`config.mk`:
```
export PLATFORM = asap7
export DESIGN_NAME = alu_writeback
export DESIGN_NICKNAME = d
export VERILOG_FILES = /design/src/rtl/alu_writeback_pkg.sv /design/src/rtl/regfile_2r1w.sv /design/src/rtl/alu_writeback.sv
export SDC_FILE = /design/constraint.sdc
export NUM_CORES = 1
export LEC_CHECK = 0
export BUFFER_PORTS_ARGS = -buffer_cell BUFx2_ASAP7_75t_R
export CAP_MARGIN = 25
export CORE_UTILIZATION = 53
export CORNER = TC
export CTS_CLUSTER_SIZE = 28
export DETAILED_ROUTE_END_ITERATION = 8
export PLACE_DENSITY = 0.77
export SLEW_MARGIN = 20
export SYNTH_ARGS = -nofsm -noshare
export SYNTH_HDL_FRONTEND = slang
export SYNTH_SLANG_ARGS = --single-unit
```
`constraint.sdc`:
```
# times in ps, capacitances in fF
create_clock -name clk -period 258 [get_ports clk]
set_input_delay 38.7 -clock clk [delete_from_list [all_inputs] [get_ports clk]]
set_output_delay 38.7 -clock clk [all_outputs]
set_load 0.5 [all_outputs]
```
`src/rtl/alu_writeback_pkg.sv`:
```
// Shared definitions for the ALU datapath slice: operation encodings and data width.
package alu_writeback_pkg;

  localparam int DW = 8;

  typedef enum logic [2:0] {
    OP_PASS_A   = 3'b000,
    OP_AND      = 3'b001,
    OP_OR       = 3'b010,
    OP_XOR      = 3'b011,
    OP_PASS_B   = 3'b100,
    OP_ADD      = 3'b101,
    OP_NOTA_ADD = 3'b110
  } alu_op_e;

endpackage

```
`src/rtl/regfile_2r1w.sv`:
```
// NREG x DW register file: two combinational read ports, one synchronous write port.
module regfile_2r1w
  import alu_writeback_pkg::*;
#(
  parameter int NREG = 4,
  parameter int SELW = 2
) (
  input  logic            clk,
  input  logic            rst_n,
  input  logic            we,
  input  logic [SELW-1:0] wsel,
  input  logic [DW-1:0]   wdata,
  input  logic [SELW-1:0] ra_sel,
  input  logic [SELW-1:0] rb_sel,
  output logic [DW-1:0]   ra,
  output logic [DW-1:0]   rb
);

  logic [DW-1:0] mem [NREG];

  always_ff @(posedge clk or negedge rst_n) begin
    if (!rst_n) begin
      for (int i = 0; i < NREG; i++) mem[i] <= '0;
    end else if (we) begin
      mem[wsel] <= wdata;
    end
  end

  assign ra = mem[ra_sel];
  assign rb = mem[rb_sel];

endmodule

```
`src/rtl/alu_writeback.sv`:
```
// One-entry writeback stage behind the ALU: commits results to the regfile and flags,
// bypasses the pending entry back to the ALU operands and carry_in, counts retired ops.
module alu_writeback
  import alu_writeback_pkg::*;
#(
  parameter int NREG = 4,
  parameter int SELW = 2,
  parameter int CNTW = 16
) (
  input  logic            clk,
  input  logic            rst_n,
  input  logic            alu_valid,
  input  logic [DW-1:0]   alu_out,
  input  logic            alu_carry,
  input  logic [SELW-1:0] wr_sel,
  input  logic            reg_we,
  input  logic            flag_we,
  input  logic            hold,
  output logic            accept,
  input  logic [SELW-1:0] rd_a_sel,
  input  logic [SELW-1:0] rd_b_sel,
  output logic [DW-1:0]   rd_a,
  output logic [DW-1:0]   rd_b,
  output logic            carry_q,
  output logic            zero_q,
  output logic [CNTW-1:0] retired
);

  logic            vld_p1;
  logic            rwe_p1;
  logic            fwe_p1;
  logic [SELW-1:0] sel_p1;
  logic [DW-1:0]   data_p1;
  logic            carry_p1;
  logic            zero_p1;

  logic            carry_r;
  logic            zero_r;
  logic            commit;
  logic [DW-1:0]   rf_a;
  logic [DW-1:0]   rf_b;

  assign accept = alu_valid & ~hold;
  assign commit = vld_p1 & ~hold;

  // p0 -> p1: capture the ALU result into the writeback stage
  always_ff @(posedge clk or negedge rst_n) begin
    if (!rst_n) begin
      vld_p1 <= 1'b0;
      rwe_p1 <= 1'b0;
      fwe_p1 <= 1'b0;
    end else if (!hold) begin
      vld_p1 <= alu_valid;
      rwe_p1 <= reg_we;
      fwe_p1 <= flag_we;
    end
  end

  always_ff @(posedge clk) begin
    if (accept) begin
      sel_p1   <= wr_sel;
      data_p1  <= alu_out;
      carry_p1 <= alu_carry;
      zero_p1  <= (alu_out == '0);
    end
  end

  // p1 -> architectural state: commit flags, counter and regfile write
  always_ff @(posedge clk or negedge rst_n) begin
    if (!rst_n) begin
      carry_r <= 1'b0;
      zero_r  <= 1'b0;
      retired <= '0;
    end else if (commit) begin
      retired <= retired + CNTW'(1);
      if (fwe_p1) begin
        carry_r <= carry_p1;
        zero_r  <= zero_p1;
      end
    end
  end

  regfile_2r1w #(
    .NREG (NREG),
    .SELW (SELW)
  ) u_regfile (
    .clk    (clk),
    .rst_n  (rst_n),
    .we     (commit & rwe_p1),
    .wsel   (sel_p1),
    .wdata  (data_p1),
    .ra_sel (rd_a_sel),
    .rb_sel (rd_b_sel),
    .ra     (rf_a),
    .rb     (rf_b)
  );

  // Bypass stays live during hold so stalled consumers see the pending result
  assign rd_a    = (vld_p1 && rwe_p1 && sel_p1 == rd_a_sel) ? data_p1 : rf_a;
  assign rd_b    = (vld_p1 && rwe_p1 && sel_p1 == rd_b_sel) ? data_p1 : rf_b;
  assign carry_q = (vld_p1 && fwe_p1) ? carry_p1 : carry_r;
  assign zero_q  = (vld_p1 && fwe_p1) ? zero_p1  : zero_r;

endmodule

```
`asap7_excerpts/config.mk`:
```
# From asap7/config.mk (excerpt)
# A value set with ?= is a default, which the design's own settings replace.
export DONT_USE_CELLS          = *x1p*_ASAP7* *xp*_ASAP7*
export DONT_USE_CELLS          += SDF* ICG*
export PLACE_DENSITY ?= 0.60
export MIN_ROUTING_LAYER       ?= M2
export MIN_CLK_ROUTING_LAYER   ?= M4
export MAX_ROUTING_LAYER       ?= M7
```
`asap7_excerpts/tech.lef`:
```
# From asap7/lef/asap7_tech_1x_201209.lef (excerpt)
LAYER M2
  TYPE ROUTING ;
  DIRECTION HORIZONTAL ;
  WIDTH 0.018 ;
  PITCH 0.045 0.036 ;
END M2
LAYER M3
  TYPE ROUTING ;
  DIRECTION VERTICAL ;
  PITCH 0.036 ;
  WIDTH 0.018 ;
END M3
LAYER M4
  TYPE ROUTING ;
  DIRECTION HORIZONTAL ;
  PITCH 0.048 ;
  WIDTH 0.024 ;
END M4
LAYER M5
  TYPE ROUTING ;
  DIRECTION VERTICAL ;
  PITCH 0.048 ;
  WIDTH 0.024 ;
END M5
LAYER M6
  TYPE ROUTING ;
  DIRECTION HORIZONTAL ;
  PITCH 0.064 ;
  WIDTH 0.032 ;
END M6
LAYER M7
  TYPE ROUTING ;
  DIRECTION VERTICAL ;
  PITCH 0.064 ;
  WIDTH 0.032 ;
  TYPE ROUTING ;
  DIRECTION VERTICAL ;
END M7
# From asap7/lef/asap7sc7p5t_28_R_1x_220121a.lef (excerpt)
SITE asap7sc7p5t
  CLASS CORE ;
  SIZE 0.054 BY 0.270 ;
END asap7sc7p5t
```
`asap7_excerpts/setRC.tcl`:
```
# From asap7/setRC.tcl (excerpt)
# kohm/um and fF/um, for estimates until the routed wires are extracted.
set_layer_rc -layer M2 -resistance 4.62311E-02 -capacitance 1.84542E-01
set_layer_rc -layer M3 -resistance 3.63251E-02 -capacitance 1.53955E-01
set_layer_rc -layer M4 -resistance 2.03083E-02 -capacitance 1.89434E-01
set_layer_rc -layer M5 -resistance 1.93005E-02 -capacitance 1.71593E-01
set_layer_rc -layer M6 -resistance 1.18619E-02 -capacitance 1.76146E-01
set_layer_rc -layer M7 -resistance 1.25311E-02 -capacitance 1.47030E-01
set_wire_rc -signal -resistance 3.23151E-02 -capacitance 1.73323E-01
set_wire_rc -clock -resistance 5.13971E-02 -capacitance 1.44549E-01
```
`asap7_excerpts/cells.lib`:
```
/* Parts of the Liberty data used for synthesis and timing (excerpt, values as in the source). It
   holds, for a selection of cell families, the type with the most total area after synthesis of run
   1. Some cells of the worst setup path after layout of run 1 are included. Some of that path's
   arcs have their delay table, in full. The other tables are samples, cut to their first index
   points. All files have the units and conditions of the first. Everything else is left out. */
/* asap7/lib/NLDM/asap7sc7p5t_INVBUF_RVT_TT_nldm_220122.lib.gz */
library (asap7sc7p5t_INVBUF_RVT_TT_nldm_211120) {
  delay_model : table_lookup;
  capacitive_load_unit (1,ff);
  leakage_power_unit : "1pW";
  time_unit : "1ps";
  voltage_unit : "1V";
  nom_temperature : 25;
  nom_voltage : 0.7;
  operating_conditions (PVT_0P7V_25C) {
    process : 1;
    temperature : 25;
    voltage : 0.7;
  }
  lu_table_template (delay_template_7x7_x1) {
    variable_1 : input_net_transition;
    variable_2 : total_output_net_capacitance;
  }
  cell (BUFx3_ASAP7_75t_R) {
    area : 0.08748;
    pin (Y) {
      direction : output;
      function : "A";
      max_capacitance : 92.16;
      timing () {
        related_pin : "A";
        timing_sense : positive_unate;
        timing_type : combinational;
        cell_fall (delay_template_7x7_x1) {
          index_1 ("5, 10, 20, 40, 80, 160, 320");
          index_2 ("1.44, 2.88, 5.76, 11.52, 23.04, 46.08, 92.16");
          values ( \
            "16.6395, 18.8667, 22.6254, 29.2754, 41.9648, 67.0208, 116.975", \
            "18.3329, 20.5664, 24.3236, 30.9962, 43.6936, 68.7655, 118.733", \
            "22.0225, 24.2364, 27.9728, 34.4761, 47.1618, 72.2073, 122.171", \
            "28.2286, 30.5576, 34.4179, 41.1153, 53.6814, 78.6843, 128.637", \
            "36.802, 39.3076, 43.3931, 50.3196, 63.009, 88.0221, 137.98", \
            "48.5232, 51.374, 55.7983, 62.9923, 75.8811, 100.929, 150.946", \
            "64.3952, 67.6884, 72.6856, 80.5673, 93.6845, 118.575, 168.232" \
          );
        }
      }
    }
    pin (A) {
      direction : input;
      capacitance : 0.62959;
    }
  }
  cell (INVx1_ASAP7_75t_R) {
    area : 0.04374;
    leakage_power () {
      value : 51.1588;
    }
    pin (Y) {
      direction : output;
      function : "!A";
      max_capacitance : 46.08;
    }
    pin (A) {
      direction : input;
      capacitance : 0.619928;
    }
  }
}
/* asap7/lib/NLDM/asap7sc7p5t_OA_RVT_TT_nldm_211120.lib.gz */
library (asap7sc7p5t_OA_RVT_TT_nldm_211120) {
  cell (OA21x2_ASAP7_75t_R) {
    area : 0.10206;
    leakage_power () {
      value : 177.822;
    }
    pin (Y) {
      direction : output;
      function : "(A1 * B) + (A2 * B)";
      max_capacitance : 92.16;
    }
    pin (A1) {
      direction : input;
      capacitance : 0.554684;
    }
    pin (A2) {
      direction : input;
      capacitance : 0.584891;
    }
    pin (B) {
      direction : input;
      capacitance : 0.572654;
    }
  }
}
/* asap7/lib/NLDM/asap7sc7p5t_SEQ_RVT_TT_nldm_220123.lib */
library (asap7sc7p5t_SEQ_RVT_TT_nldm_220123) {
  lu_table_template (delay_template_7x7) {
    variable_1 : input_net_transition;
    variable_2 : total_output_net_capacitance;
  }
  power_lut_template (passive_power_template_7x1) {
    variable_1 : input_transition_time;
  }
  cell (DFFASRHQNx1_ASAP7_75t_R) {
    area : 0.37908;
    leakage_power () {
      value : 288.555;
    }
    pin (QN) {
      direction : output;
      function : "IQN";
      max_capacitance : 46.08;
    }
    pin (CLK) {
      direction : input;
      capacitance : 0.462899;
      internal_power () {
        when : "(!D * !RESETN * !SETN * !QN)";
        rise_power (passive_power_template_7x1) {
          index_1 ("5, 10, 20");
          values ( \
            "0.267014, 0.264108, 0.259228" \
          );
        }
      }
    }
    pin (D) {
      direction : input;
      capacitance : 0.561679;
    }
    pin (RESETN) {
      direction : input;
      capacitance : 0.73979;
    }
    pin (SETN) {
      direction : input;
      capacitance : 1.07945;
    }
    ff (IQN,IQNN) {
      clear : "!SETN";
      clocked_on : "CLK";
      next_state : "!D";
      preset : "!RESETN";
    }
  }
  cell (DFFHQNx1_ASAP7_75t_R) {
    area : 0.2916;
    pin (QN) {
      direction : output;
      function : "IQN";
      max_capacitance : 46.08;
      timing () {
        related_pin : "CLK";
        timing_sense : non_unate;
        timing_type : rising_edge;
        cell_rise (delay_template_7x7) {
          index_1 ("5, 10, 20, 40, 80, 160, 320");
          index_2 ("0.72, 1.44, 2.88, 5.76, 11.52, 23.04, 46.08");
          values ( \
            "46.8856, 51.7585, 59.6949, 73.0025, 96.6372, 142.289, 233.065", \
            "48.6113, 53.4897, 61.4278, 74.7336, 98.3684, 144.016, 234.801", \
            "51.8696, 56.7494, 64.6866, 77.9935, 101.628, 147.28, 238.056", \
            "57.2704, 62.1524, 70.0953, 83.3979, 107.046, 152.682, 243.462", \
            "64.7174, 69.5804, 77.5282, 90.8352, 114.478, 160.117, 250.894", \
            "74.8327, 79.7006, 87.6505, 100.964, 124.6, 170.263, 261.046", \
            "88.0252, 92.9301, 100.866, 114.184, 137.832, 183.475, 274.383" \
          );
        }
      }
    }
    pin (CLK) {
      direction : input;
      capacitance : 0.474736;
    }
    pin (D) {
      direction : input;
      capacitance : 0.558822;
    }
    ff (IQN,IQNN) {
      clocked_on : "CLK";
      next_state : "!D";
    }
  }
}
/* asap7/lib/NLDM/asap7sc7p5t_SIMPLE_RVT_TT_nldm_211120.lib.gz */
library (asap7sc7p5t_SIMPLE_RVT_TT_nldm_211120) {
  lu_table_template (delay_template_7x7_x1) {
    variable_1 : input_net_transition;
    variable_2 : total_output_net_capacitance;
  }
  power_lut_template (power_template_7x7_x1) {
    variable_1 : input_transition_time;
    variable_2 : total_output_net_capacitance;
  }
  cell (NAND2x1_ASAP7_75t_R) {
    area : 0.08748;
    leakage_power () {
      value : 91.2355;
    }
    pin (Y) {
      direction : output;
      function : "(!A) + (!B)";
      max_capacitance : 46.08;
      internal_power () {
        related_pin : "B";
        rise_power (power_template_7x7_x1) {
          index_1 ("5, 10");
          index_2 ("0.72, 1.44, 2.88");
          values ( \
            "0.193895, 0.201608, 0.207855", \
            "0.186267, 0.19231, 0.1993" \
          );
        }
      }
    }
    pin (A) {
      direction : input;
      capacitance : 0.990183;
    }
    pin (B) {
      direction : input;
      capacitance : 0.990331;
    }
  }
  cell (OR3x2_ASAP7_75t_R) {
    area : 0.10206;
    pin (Y) {
      direction : output;
      function : "(A) + (B) + (C)";
      max_capacitance : 92.16;
      timing () {
        related_pin : "B";
        timing_sense : positive_unate;
        timing_type : combinational;
        cell_fall (delay_template_7x7_x1) {
          index_1 ("5, 10, 20, 40, 80, 160, 320");
          index_2 ("1.44, 2.88, 5.76, 11.52, 23.04, 46.08, 92.16");
          values ( \
            "34.2486, 38.3978, 45.0231, 56.0311, 75.8, 113.653, 188.683", \
            "35.4206, 39.5707, 46.188, 57.2336, 76.9991, 114.833, 189.881", \
            "37.7936, 41.9452, 48.5763, 59.6367, 79.4103, 117.25, 192.278", \
            "42.6835, 46.7935, 53.415, 64.4207, 84.1853, 122.031, 197.049", \
            "50.7643, 55.0868, 61.9103, 73.1987, 93.076, 130.97, 205.968", \
            "62.7933, 67.4338, 74.4996, 86.0082, 106.103, 144.356, 219.366", \
            "81.022, 86.0002, 93.5803, 105.477, 125.958, 164.139, 239.452" \
          );
        }
      }
    }
    pin (A) {
      direction : input;
      capacitance : 0.59146;
    }
    pin (B) {
      direction : input;
      capacitance : 0.551112;
    }
    pin (C) {
      direction : input;
      capacitance : 0.58047;
    }
  }
}
```
== Yosys cells after proc, flatten, opt, wreduce, memory -nomap -nowiden ==
Cells that the tools add are included.

* Input port bits: 21
* Bits in registers: 65

* $lt $le $gt $ge: 4
* Multiplexer cells: 13
* Eq/ne operators: 2
* Reductions and logical operators: 7
* Bitwise gates (word level): 7
* Add/sub/neg operators: 1

{| class="wikitable"
|+ Operator list
! operator !! number
|-
| $mux W8 || 7
|-
| $bmux W8 S2 || 2
|-
| $bwmux W32 || 1
|-
| $add A16 B1 Y16 const B || 1
|-
| $demux W8 S2 || 1
|-
| $ge A3 B3 Y1 const B || 3
|-
| $not A2 Y3 || 3
|-
| $logic_not A8 Y1 || 1
|-
| $logic_and A1 B1 Y1 || 5
|-
| $eq A2 B2 Y1 || 2
|-
| $and A1 B1 Y1 || 3
|-
| $lt A3 B1 Y1 const B || 1
|-
| $mux W1 || 2
|-
| $reduce_and A2 Y1 || 1
|-
| $not A1 Y1 || 1
|}

== Longest topological paths before layout ==
Gate-level depths: netlist of run 1.

* Depth after elaboration: 6
* Depth in mapped cells: 7
* Mapped depth without buffers: 4

== Modules after synthesis ==
From an unflattened synthesis of run 1, not the netlist that was laid out.

* Cell total of the unflattened synthesis: 422
* Area total of the unflattened synthesis: 54.631 sq um

{| class="wikitable"
|+ By module, submodules not included
! module !! sequential area each (sq um) !! area an instance (sq um) !! times used !! cells an instance
|-
| regfile_2r1w || 12.131 || 29.335 || 1 || 234
|-
| alu_writeback || 11.460 || 25.296 || 1 || 188
|}

== Worst setup path after synthesis of run 1 ==
No wires, ideal clock.

* Path kind: flip-flop to flip-flop
* Start point: register retired[2]
* End point: register retired[10]
* Data required time: 233.8 ps
* Arrival time: 247.7 ps
* Path slack: -13.9 ps
* Stages on the path, launching flop included: 6
* Clock period less this slack: 271.9 ps
* Cells stage by stage: DFFASRHQNx1 -> OR5x1 -> OR5x1 -> BUFx6f -> OR4x1 -> XNOR2x1

* Cells in the longest elaborated chain, start to end: 1

{| class="wikitable"
|+ Ends and longest elaborated chain
! element !! RTL line !! text
|-
| start: declaration || alu_writeback.sv:26 || <nowiki>output logic [CNTW-1:0] retired</nowiki>
|-
| start signal: assignment || alu_writeback.sv:75 || <nowiki>retired <= retired + CNTW'(1);</nowiki>
|-
| $add A16 B1 Y16 || alu_writeback.sv:75 ||
|}

Every way passes these cells.
A chain may end at the register's enable or synchronous reset.

== Worst setup path in the final report of run 1 ==
* Start point: register sel_p1[0]
* End point: output port rd_a[3]

* Cells in the longest elaborated chain, start to end: 3

{| class="wikitable"
|+ Ends and longest elaborated chain
! element !! RTL line !! text
|-
| start: declaration || alu_writeback.sv:32 || <nowiki>logic [SELW-1:0] sel_p1;</nowiki>
|-
| start signal: assignment || alu_writeback.sv:61 || <nowiki>sel_p1 <= wr_sel;</nowiki>
|-
| $eq A2 B2 Y1 || alu_writeback.sv:99 || <nowiki>assign rd_a = (vld_p1 && rwe_p1 && sel_p1 == rd_a_sel) ? data_p1 : rf_a;</nowiki>
|-
| $logic_and A1 B1 Y1 || alu_writeback.sv:99 ||
|-
| $mux W8 || alu_writeback.sv:99 ||
|-
| end: declaration || alu_writeback.sv:22 || <nowiki>output logic [DW-1:0] rd_a,</nowiki>
|}

Every way passes these cells.

== Cells and area after synthesis of run 1, for the excerpt's cell types ==
{| class="wikitable"
|+ Instances and area
! cell type !! number !! area of all instances (sq um)
|-
| DFFASRHQNx1 || 53 || 20.091
|-
| NAND2x1 || 68 || 5.949
|-
| OA21x2 || 53 || 5.409
|-
| DFFHQNx1 || 12 || 3.499
|-
| INVx1 || 48 || 2.100
|-
| types not in the excerpt (17) || 151 || 15.761
|-
| all cells || 385 || 52.809
|}

== Slew, load and delay along the final worst setup path of run 1 ==
Extracted parasitics: loads include the wires, and delays are computed at the effective capacitance, not at the whole load.

* Path kind: flip-flop to output port
* Clock arrival at the launching flip-flop: 63.6 ps

{| class="wikitable"
|+ Arc by arc
! cell type !! arc !! transitions !! input wire delay (ps) !! input slew (ps) !! fanout !! load (fF) !! cell delay (ps) !! arrival at the output (ps)
|-
| DFFHQNx1 || CLK -> QN || rise -> rise || 0.0 || 33.5 || 3 || 3.23 || 69.8 || 133.4
|-
| XNOR2x2 || A -> Y || rise -> fall || 0.2 || 40.6 || 2 || 3.51 || 48.1 || 181.7
|-
| OR3x2 || B -> Y || fall -> fall || 0.1 || 19.7 || 8 || 6.96 || 50.5 || 232.3
|-
| OA21x2 || A1 -> Y || fall -> fall || 0.5 || 34.5 || 1 || 1.19 || 30.3 || 263.1
|-
| BUFx3 || A -> Y || fall -> fall || 0.1 || 10.8 || 1 || 0.74 || 17.5 || 280.8
|}

* Arrival time: 280.8 ps
* Data required time: 219.3 ps
* Path slack: -61.5 ps

==> results.py, run 1 <==
metrics = {
    "run_status": {
        "status": "finished, violations left",
        "violations": "negative hold slack, negative setup slack",
    },
    "grt": {
        "grt_max_degree": 54,
        "grt_pass1_wl_microns": 1700,
        "first_global_vias": 3682,
        "overflow": 0,
        "track_usage_pct": 8.93,
    },
    "place": {
        "dpl-instance-area_sq_um": 62.3,
        "port-buffer-count": 55,
        "place_congestion": 0.537,
        "place_inst": 569,
        "dp_hpwl_microns": 724,
    },
    "layout": {
        "nFillCells": 516,
        "layout-drive-gt1-share_pct": 44.6,
        "diodes": 0,
        "area_delta_synth_final_pct": 26.7,
        "design_area_sq_um": 66.9,
        "layout.nets": 552,
        "fin_cells": 608,
    },
    "timing": {
        "rsz0062_at_grt": "true",
        "hold_ws_ps": -3.13,
        "setup_slack_ps": -61.5,
        "hold_viol_final": 2,
        "fin_crit_ps": 320,
        "fmax_ghz": 3.13,
        "worst_slew_pin_slew_ps": 112,
        "slew_viol_final": 0,
        "finalCritPeriodShare_pct": 124,
        "clock_skew_ps": 6.01,
        "setup_viol": 50,
        "relSlewSlack_pct": 64.9,
    },
    "floorplan": {
        "initial_core_util_pct": 54.7,
        "die_h_microns": 12.0,
        "chipWidth_microns": 12.0,
        "num_io_pins": 56,
        "rows": 36,
        "core_area_sq_um": 96.6,
        "dieArea_sq_um": 144,
    },
    "cts": {
        "clkTransAtPathRegs_ps": 34,
        "cts_max_path_buffers": 2,
        "cts-buffers-inserted": 9,
        "cts_num_sinks": 65,
        "htreeDepth": 3,
        "clock-root-buffer": "BUFx2",
        "cts_tree": "done",
        "clk_latency_ps": 65,
    },
    "logic_synthesis": {
        "synth-compound-area-share_pct": 21.0,
        "async_flop_share_pct": 81.5,
        "synth_top_area_share_pct": 38.0,
        "yosysSeqAreaShare_pct": 44.7,
        "synth_top_cell_by_area": "DFFASRHQNx1",
        "synth.avg_cell_area_sq_um": 0.137,
        "synth_xor_area_share_pct": 5.00,
        "syn-cell-area_sq_um": 52.8,
        "yosys_warnings": 1,
        "synthFlopType": "DFFASRHQNx1",
        "yosys-top-cells-area": "DFFASRHQNx1, NAND2x1, OA21x2",
        "synth_simple_gate_area_share_pct": 21.9,
        "synth_comb_area_leader": "simple AND/OR/NAND/NOR gates",
        "synth_most_common_cell": "NAND2x1",
        "synth_cells": 385,
        "ys_top_cells_by_count": "NAND2x1, DFFASRHQNx1, OA21x2",
        "ys_types": 22,
        "synthAdderAreaFrac_pct": 0,
        "synth-seq-cells": 65,
    },
    "worst_setup_path": {
        "path_cells": "XNOR2x2 -> OR3x2 -> OA21x2 -> BUFx3",
        "crit_type": "flip-flop to output pin",
        "critPathBufInv": 1,
        "crit_path_end_kind": "output pin",
        "critical-path-max-stage-delay_ps": 70,
        "cp_max_fo": 8,
        "cp-start-kind": "flip-flop",
        "required_ps": 219,
        "path_delay_family": "flip-flops",
        "worst-endpoint-arrival_ps": 281,
        "cp_slowest_cell": "DFFHQNx1",
    },
    "detailed_routing": {
        "drtIter0Drc": 82,
        "dr.pass1.iters": 4,
        "wl_microns": 1090,
        "drc_errors": 0,
        "avgViaCountPerCell": 6.55,
        "detail-route-antenna-nets": 0,
        "dr_wl_m4_microns": 122,
        "wl_m3_microns": 527,
        "wl_m2_microns": 391,
        "vias": 3981,
        "drt-wirelength-per-cell_microns": 1.79,
    },
    "min_path": {
        "min_path_type": "input port to asynchronous set/reset pin",
    },
    "pwr": {
        "p_total_w": 0.00119,
        "ir_drop_v": 0.00489,
        "power_leakage_nw": 48.2,
        "pwr_density_cell_mw_per_mm2": 17700,
    },
    "run": {
        "cap_violations": 0,
    },
}
layout by cell type, fill, tap and decap left out, types with 4 or more instances in the layout:
cell type and instances:
OR3x1 22, TIEHIx1 53, OA21x2 53, XNOR2x1 5
BUFx6f 13, INVx1 48, OAI21x1 5, NOR2x1 13
XNOR2x2 11, OA211x2 32, AO21x1 13, DFFASRHQNx1 53
NAND2x2 6, NAND2x1 62, BUFx3 40, BUFx2 63
AND2x2 6, OR4x1 5, DFFHQNx1 12, OR5x1 4
state kept, by name (all words and copies together) (netlist names):
register	flops
carry_p1	1
carry_r	1
data_p1	8
fwe_p1	1
retired	16
rwe_p1	1
sel_p1	2
u_regfile.mem	32
vld_p1	1
zero_p1	1
zero_r	1
tightest hold or removal path, delay by kind of cell:
| family | cells | cell delay, ps |
|---|---|---|
| buf+inv | 3 | 60 |
power breakdown:
part,switching (W),internal [W]
Combinational,0.000187,0.000299
Sequential,0.0000826,0.000425
Clock,0.000111,0.0000805
per-layer routing:
layer	share of wire (%)	GRT usage [%]
M5	4.1	3.06
M6	0	0
M7	0	0
M3	49	17.8
M4	11	2.63
M2	36	20.2
cell families after synthesis:
| family | count (synthesis) |
|---|---|
| DFF | 65 |
| other | 1 |
| and+or+nand+nor | 128 |
| xor gates and xnor gates | 16 |
| buffers and inverters | 70 |
| AOI/OAI and AO/OA | 105 |
area by class of cell:
cell class	count	area (sq um)	area share, %
Sequential cell	65	23.6	35.3
Timing Repair Buffer	105	9.19	13.7
Tie cell	53	2.32	3.46
Clock inverter	3	0.262	0.392
Inverter	48	2.10	3.14
Clock buffer	13	1.21	1.81
Tap cell	72	2.10	3.14
Multi-Input combinational cell	249	26.2	39.1
timing repair:
| item | CTS | global route |
|---|---|---|
| endpoints found under the setup margin | 25 | 59 |
| setup buffers | 4 | 3 |
| pin swaps | 27 | 6 |
| hold endpoints to repair | 66 | 0 |
| hold buffers | 14 | 0 |
| cloned | 0 | 3 |
| resized for setup | 29 | 17 |
metrics by stage:
stage	util, %	worst slack (ps)	setup TNS (ps)	hold slack (ps)
finish	69.3	-61.5	-1433	-3.13
global route	69.3	-70.8	-1882	-2.17
CTS	68.3	-61.6	-1364	4.92
detailed placement	64.5	-7.02	-15.1	62.2
global placement	64.5	-4.33	-7.84	61.6
floorplan	-	-7.23	-16.8	17.5
worst paths after layout:
path,startpoint,to,slack [ps],depth (start not counted)
worst max-delay path,sel_p1[0],rd_a[3],-62,4
worst min-delay path,rst_n,u_regfile.mem[22],-3,3
worst max register to register,vld_p1,u_regfile.mem[14],-25,8
worst min register to register,retired[15],retired[15],64,2
max in group asynchronous,rst_n,retired[2],214,3
min in group clk,flag_we,fwe_p1,5,4
No activity file was read; power rests on OpenSTA's default activity.
==> inputs of run 2 (changes only) <==
--- a/config.mk
+++ b/config.mk
@@ -5,9 +5,10 @@
 export SDC_FILE = /design/constraint.sdc
 export NUM_CORES = 1
 export LEC_CHECK = 0
-export BUFFER_PORTS_ARGS = -buffer_cell BUFx2_ASAP7_75t_R
+export ABC_AREA = 1
+export BUFFER_PORTS_ARGS = -buffer_cell BUFx4_ASAP7_75t_R
 export CAP_MARGIN = 25
-export CORE_UTILIZATION = 53
+export CORE_UTILIZATION = 54
 export CORNER = TC
 export CTS_CLUSTER_SIZE = 28
 export DETAILED_ROUTE_END_ITERATION = 8
==> run 2 against run 1 <==
  * The flow finishes with violations (negative setup slack)
  * Worst hold slack gained 7.5 ps
  * Sequential share of layout area down 3.7 points
  * Register-to-register slack better by 36 ps
  * Fmax down 0.20%
  * Setup slack got worse by 0.63 ps
  * Non-clock buffer count shrank 9
  * Synthesized cell count up 20%
  * Combinational power decreased by 5.6%
  * Sequential power decreased by 18%
  * First-iteration DRC count increased by 52%
  * Clock-buffer cell count is 1 higher
  * Critical path type unchanged
  * Largest power group is now combinational cells
  * Highest routed layer unchanged
==> results.py, run 2 <==
metrics = {
    "run_status": {
        "status": "finished, violations left",
        "violations": "negative setup slack",
    },
    "logic_synthesis": {
        "synth_top_area_share_pct": 32.7,
        "async_flop_share_pct": 81.5,
        "ys_types": 27,
        "synthFlopType": "DFFASRHQNx1",
        "synth_top_cell_by_area": "DFFASRHQNx1",
        "yosysSeqAreaShare_pct": 38.4,
        "syn-cell-area_sq_um": 61.5,
        "synth_cells": 461,
        "ys_top_cells_by_count": "NOR2x1, INVx1, DFFASRHQNx1",
        "synth-seq-cells": 65,
        "synth_most_common_cell": "NOR2x1",
        "yosys-top-cells-area": "DFFASRHQNx1, NOR2x1, OAI21x1",
        "synth.avg_cell_area_sq_um": 0.133,
        "yosys_warnings": 1,
    },
    "worst_setup_path": {
        "cp_max_fo": 6,
        "crit_path_end_kind": "output pin",
        "cp-start-kind": "flip-flop",
        "crit_type": "flip-flop to output pin",
        "worst-endpoint-arrival_ps": 281,
        "required_ps": 219,
    },
    "layout": {
        "seq_area_sq_um": 23.6,
        "mostFrequentLayoutCells": "INVx1, NOR2x1, DFFASRHQNx1, TIEHIx1, BUFx4",
        "largest_register_ffs": 32,
        "diodes": 0,
        "layout.nets": 612,
        "layout-drive-gt1-share_pct": 32.7,
        "layout_commonest_cell": "INVx1",
        "area_delta_synth_final_pct": 21.5,
        "fin_util_pct": 66.7,
        "reg.largest.list": "u_regfile.mem (32), retired (16), data_p1 (8)",
        "largest_register": "u_regfile.mem",
        "design_area_sq_um": 74.7,
        "nFillCells": 573,
        "multi_input_area_sq_um": 31.6,
    },
    "timing": {
        "fmax_ghz": 3.12,
        "rsz0062_at_grt": "true",
        "hold_viol_final": 0,
        "fin_setup_tns_ps": -935,
        "fin_crit_ps": 320,
        "clock_skew_ps": 3.83,
        "setup_viol": 16,
        "hold_ws_ps": 4.37,
        "finalCritPeriodShare_pct": 124,
        "worst_slew_pin_slew_ps": 151,
        "setup_slack_ps": -62.2,
        "relSlewSlack_pct": 52.7,
        "slew_viol_final": 0,
    },
    "floorplan": {
        "dieArea_sq_um": 160,
        "num_io_pins": 56,
        "core_area_sq_um": 112,
        "die_h_microns": 12.7,
        "chipWidth_microns": 12.7,
        "rows": 39,
        "initial_core_util_pct": 54.9,
    },
    "grt": {
        "track_usage_pct": 8.91,
        "grt_max_degree": 54,
        "overflow": 0,
        "grt_pass1_wl_microns": 1890,
        "first_global_vias": 3969,
    },
    "cts": {
        "cts_max_path_buffers": 2,
        "clock-root-buffer": "BUFx4",
        "cts_num_sinks": 65,
        "clkTransAtPathRegs_ps": 22,
        "cts_tree": "done",
        "cts-buffers-inserted": 9,
        "htreeDepth": 3,
        "clk_latency_ps": 61,
    },
    "detailed_routing": {
        "drtIter0Drc": 125,
        "wl_microns": 1150,
        "detail-route-antenna-nets": 0,
        "dr.pass1.iters": 4,
        "vias": 4278,
        "drc_errors": 0,
        "drt-wirelength-per-cell_microns": 1.71,
        "avgViaCountPerCell": 6.35,
    },
    "place": {
        "dp_hpwl_microns": 878,
        "port-buffer-count": 55,
        "place_congestion": 0.559,
        "dpl-instance-area_sq_um": 71.2,
    },
    "pwr": {
        "power_leakage_nw": 56.3,
        "ir_drop_v": 0.00529,
        "p_total_w": 0.00107,
        "pwr_density_cell_mw_per_mm2": 14300,
    },
    "min_path": {
        "min_path_type": "input port to asynchronous set/reset pin",
    },
    "run": {
        "cap_violations": 0,
    },
}
## run 2: cell types whose count changed after synthesis, moves of 17 or more
| cell | delta |
|---|---|
| AO21x1 | +34 |
| AOI21x1 | +17 |
| INVx1 | +26 |
| NAND2x1 | -44 |
| NOR2x1 | +70 |
| OA211x2 | -32 |
| OA21x2 | -52 |
| OAI21x1 | +33 |
| OR3x1 | -21 |
## run 2: final timing paths
kind	cells past startpoint	from	end	slack (ps)
worst max-delay path	8	rwe_p1	rd_b[6]	-62
worst min-delay path	2	rst_n	retired[12]	4
worst max register to register	8	rwe_p1	u_regfile.mem[18]	10
worst min register to register	1	carry_p1	carry_r	55
max in group asynchronous	2	rst_n	u_regfile.mem[3]	204
min in group clk	2	wr_sel[0]	sel_p1[0]	5
## run 2: cell type report
cell class,count,share of cell area [%]
inverter,75,4.49
clock inverter,2,0.195
timing repair buffer,96,13.5
sequential,65,31.6
clock buffer,14,1.84
tap,78,3.05
tie,53,3.10
multi-input combinational,291,42.3
## run 2: layer usage
| metal | part of all wire (%) | wire length [microns] | vias to the layer above | track usage (%) |
|---|---|---|---|---|
| M1 | - | - | 1645 | - |
| M2 | 39 | 451 | 2368 | 21.4 |
| M3 | 50 | 578 | 224 | 17.4 |
| M4 | 7.6 | 87 | 41 | 2.43 |
| M5 | 3.0 | 34 | 0 | 2.51 |
| M6 | 0 | 0 | 0 | 0 |
| M7 | 0 | 0 | - | 0 |
## run 2: cell families (layout without fill, tap and decap cells)
| group | count (synthesis) | in the layout | share of synthesized area [%] |
|---|---|---|---|
| buffers and inverters | 104 | 187 | 11.7 |
| and+or+nand+nor | 152 | 152 | 24.1 |
| DFF | 65 | 65 | 38.4 |
| AOI/OAI and AO/OA | 126 | 126 | 22.4 |
| other | 1 | 53 | 0.0712 |
| xor gates and xnor gates | 13 | 13 | 3.39 |
## run 2: report_power, final
part	leakage, nW	switching [W]	internal [W]	total (W)
sequential	11.4	0.0000524	0.000362	0.000415
combinational	43.2	0.000230	0.000228	0.000459
clock	1.71	0.000104	0.0000909	0.000195
total	56.3	0.000386	0.000682	0.00107
## run 2: worst max-delay path, stage by stage, from the launching register on
cell and delay [ps]:
DFFASRHQNx1 62, INVx1 16, NAND2x1 22, NOR2x1 20, NAND2x2 20, BUFx6f 26
NOR2x2 13, AOI21x1 18, BUFx4f 19
## run 2: timing repair
item	CTS	global route
gates cloned	0	1
endpoints found under the setup margin	18	28
resized for setup	20	20
hold buffers	1	2
pin swaps	6	9
endpoints found under the hold margin	1	2
setup buffers	2	3
## run 2: per-stage QoR
| stage | setup WS [ps] | cells |
|---|---|---|
| 3_3_place_gp | 12.7 | 651 |
| 2_1_floorplan | 7.90 | 513 |
| 5_1_grt | -72.7 | 674 |
| 6_report | -62.2 | 674 |
| 4_1_cts | -59.7 | 670 |
| 3_5_place_dp | 6.82 | 651 |
==> inputs of run 3 (changes only) <==
--- a/config.mk
+++ b/config.mk
@@ -6,13 +6,12 @@
 export NUM_CORES = 1
 export LEC_CHECK = 0
 export ABC_AREA = 1
-export BUFFER_PORTS_ARGS = -buffer_cell BUFx4_ASAP7_75t_R
-export CAP_MARGIN = 25
-export CORE_UTILIZATION = 54
+export BUFFER_PORTS_ARGS = -buffer_cell BUFx2_ASAP7_75t_R
+export CORE_UTILIZATION = 62
 export CORNER = TC
 export CTS_CLUSTER_SIZE = 28
 export DETAILED_ROUTE_END_ITERATION = 8
-export PLACE_DENSITY = 0.77
+export PLACE_DENSITY = 0.83
 export SLEW_MARGIN = 20
 export SYNTH_ARGS = -nofsm -noshare
 export SYNTH_HDL_FRONTEND = slang
==> constraint.sdc (replaced) <==
# times in ps, capacitances in fF
create_clock -name clk -period 376 [get_ports clk]
set_input_delay 56.4 -clock clk [delete_from_list [all_inputs] [get_ports clk]]
set_output_delay 56.4 -clock clk [all_outputs]
set_load 0.5 [all_outputs]
==> run 3 against run 2 <==
  * Routed wire length decreased by 8.5%
  * The flow now finishes without violations
  * Flip-flop and latch count stayed put
  * Clock skew up 2.5 ps
  * Register-to-register slack better by 84 ps
  * Largest power group is now registers
  * Critical path depth unchanged
  * Critical path type unchanged
==> results.py, run 3 (synthesized netlist as in run 2, its figures left out) <==
metrics = {
    "run_status": {
        "status": "finished clean",
    },
    "detailed_routing": {
        "drc_errors": 0,
        "drt-wirelength-per-cell_microns": 1.64,
        "drtIter0Drc": 91,
        "dr.pass1.iters": 4,
        "detail-route-antenna-nets": 0,
        "wl_microns": 1050,
        "vias": 4000,
        "avgViaCountPerCell": 6.23,
    },
    "cts": {
        "clkTransAtPathRegs_ps": 35,
        "cts-buffers-inserted": 9,
        "htreeDepth": 3,
        "clk_latency_ps": 63,
        "cts_num_sinks": 65,
        "clock-root-buffer": "BUFx2",
        "cts_max_path_buffers": 2,
        "cts_tree": "done",
    },
    "timing": {
        "slew_viol_final": 0,
        "finalCritPeriodShare_pct": 96.3,
        "clock_skew_ps": 6.34,
        "fmax_ghz": 2.76,
        "worst_slew_pin_slew_ps": 238,
        "hold_viol_final": 0,
        "fin_setup_tns_ps": 0,
        "relSlewSlack_pct": 25.5,
        "setup_viol": 0,
        "fin_crit_ps": 362,
    },
    "layout": {
        "reg.largest.list": "u_regfile.mem (32), retired (16), data_p1 (8)",
        "largest_register": "u_regfile.mem",
        "area_delta_synth_final_pct": 12.9,
        "nFillCells": 520,
        "diodes": 0,
        "layout-drive-gt1-share_pct": 26.7,
        "largest_register_ffs": 32,
        "layout_commonest_cell": "NOR2x1",
        "mostFrequentLayoutCells": "NOR2x1, INVx1, BUFx2",
        "layout.nets": 586,
    },
    "worst_setup_path": {
        "crit_start": "rwe_p1",
        "cp_max_fo": 7,
        "worst-endpoint-arrival_ps": 306,
        "cp-start-kind": "flip-flop",
        "crit_path_end_kind": "output pin",
        "worstReg2RegStart": "vld_p1",
        "required_ps": 320,
        "crit_type": "flip-flop to output pin",
    },
    "run": {
        "cap_violations": 0,
    },
    "floorplan": {
        "chipWidth_microns": 12.0,
        "rows": 36,
        "core_area_sq_um": 96.1,
        "dieArea_sq_um": 143,
        "initial_core_util_pct": 64.0,
        "die_h_microns": 12.0,
        "num_io_pins": 56,
    },
    "grt": {
        "first_global_vias": 3881,
        "grt_max_degree": 54,
        "track_usage_pct": 9.62,
        "overflow": 0,
        "grt_pass1_wl_microns": 1750,
    },
    "place": {
        "dp_hpwl_microns": 797,
        "port-buffer-count": 55,
        "place_congestion": 0.566,
    },
    "min_path": {
        "min_path_type": "input port to flip-flop",
        "hold_start": "reg_we",
    },
    "pwr": {
        "p_total_w": 0.000713,
        "ir_drop_v": 0.00357,
        "power_leakage_nw": 48.0,
        "pwr_density_cell_mw_per_mm2": 10300,
    },
}
run 3: layout make-up:
class | count | area [sq um] | share of cell area (%)
tie | 53 | 2.32 | 3.34
timing repair buffer | 70 | 5.54 | 7.99
sequential | 65 | 23.6 | 34.0
clock buffer | 14 | 1.66 | 2.40
tap | 72 | 2.10 | 3.03
clock inverter | 2 | 0.175 | 0.252
inverter | 75 | 3.34 | 4.81
multi-input combinational | 291 | 30.6 | 44.2
run 3: critical path, cell delays in order (launching register included):
cell and delay, ps:
DFFASRHQNx1 69, INVx1 23, NAND2x1 26, NOR2x1 24, NAND2x2 23, BUFx6f 25, NOR2x1 13, AOI21x1 16
BUFx2 20
run 3: stage by stage:
step	util [%]	hold slack, ps	instance area [sq um]	worst slack (ps)	cells
finish	72.2	6.09	69.4	13.9	642
global route	72.2	0.660	69.4	-0.0732	642
CTS	72.0	5.16	69.2	8.40	640
detailed placement	69.4	59.3	66.6	59.2	618
global placement	69.4	58.9	66.6	66.4	618
floorplan	-	35.2	63.7	108	513
run 3: final timing paths:
path | cells after the start | slack, ps | endpoint
worst max-delay path | 8 | 14 | rd_a[6]
worst min-delay path | 2 | 6 | rwe_p1
worst max register to register | 6 | 95 | u_regfile.mem[29]
worst min register to register | 1 | 50 | carry_r
max in group asynchronous | 1 | 289 | u_regfile.mem[4]
min in group asynchronous | 1 | 29 | retired[12]
run 3: where the power goes:
group | switching, W | total (W) | leakage, nW | internal [W]
Clock | 0.0000764 | 0.000157 | 2.29 | 0.0000802
Sequential | 0.0000452 | 0.000293 | 11.4 | 0.000248
Combinational | 0.000137 | 0.000263 | 34.3 | 0.000126
Total | 0.000259 | 0.000713 | 48.0 | 0.000454
run 3: what timing repair did:
item	4_1_cts	5_1_grt
pin swaps	2	0
gates resized for setup	0	1
hold endpoints to repair	0	1
hold buffers	0	1
endpoints found under the setup margin	16	16
setup buffers	6	1
run 3: metal layers:
layer	wire (microns)	vias up	GRT usage, %
M7	0	-	0
M6	0	0	0
M5	49	0	3.51
M4	102	56	3.22
M3	515	223	19.2
M2	385	2128	21.4
M1	-	1593	-
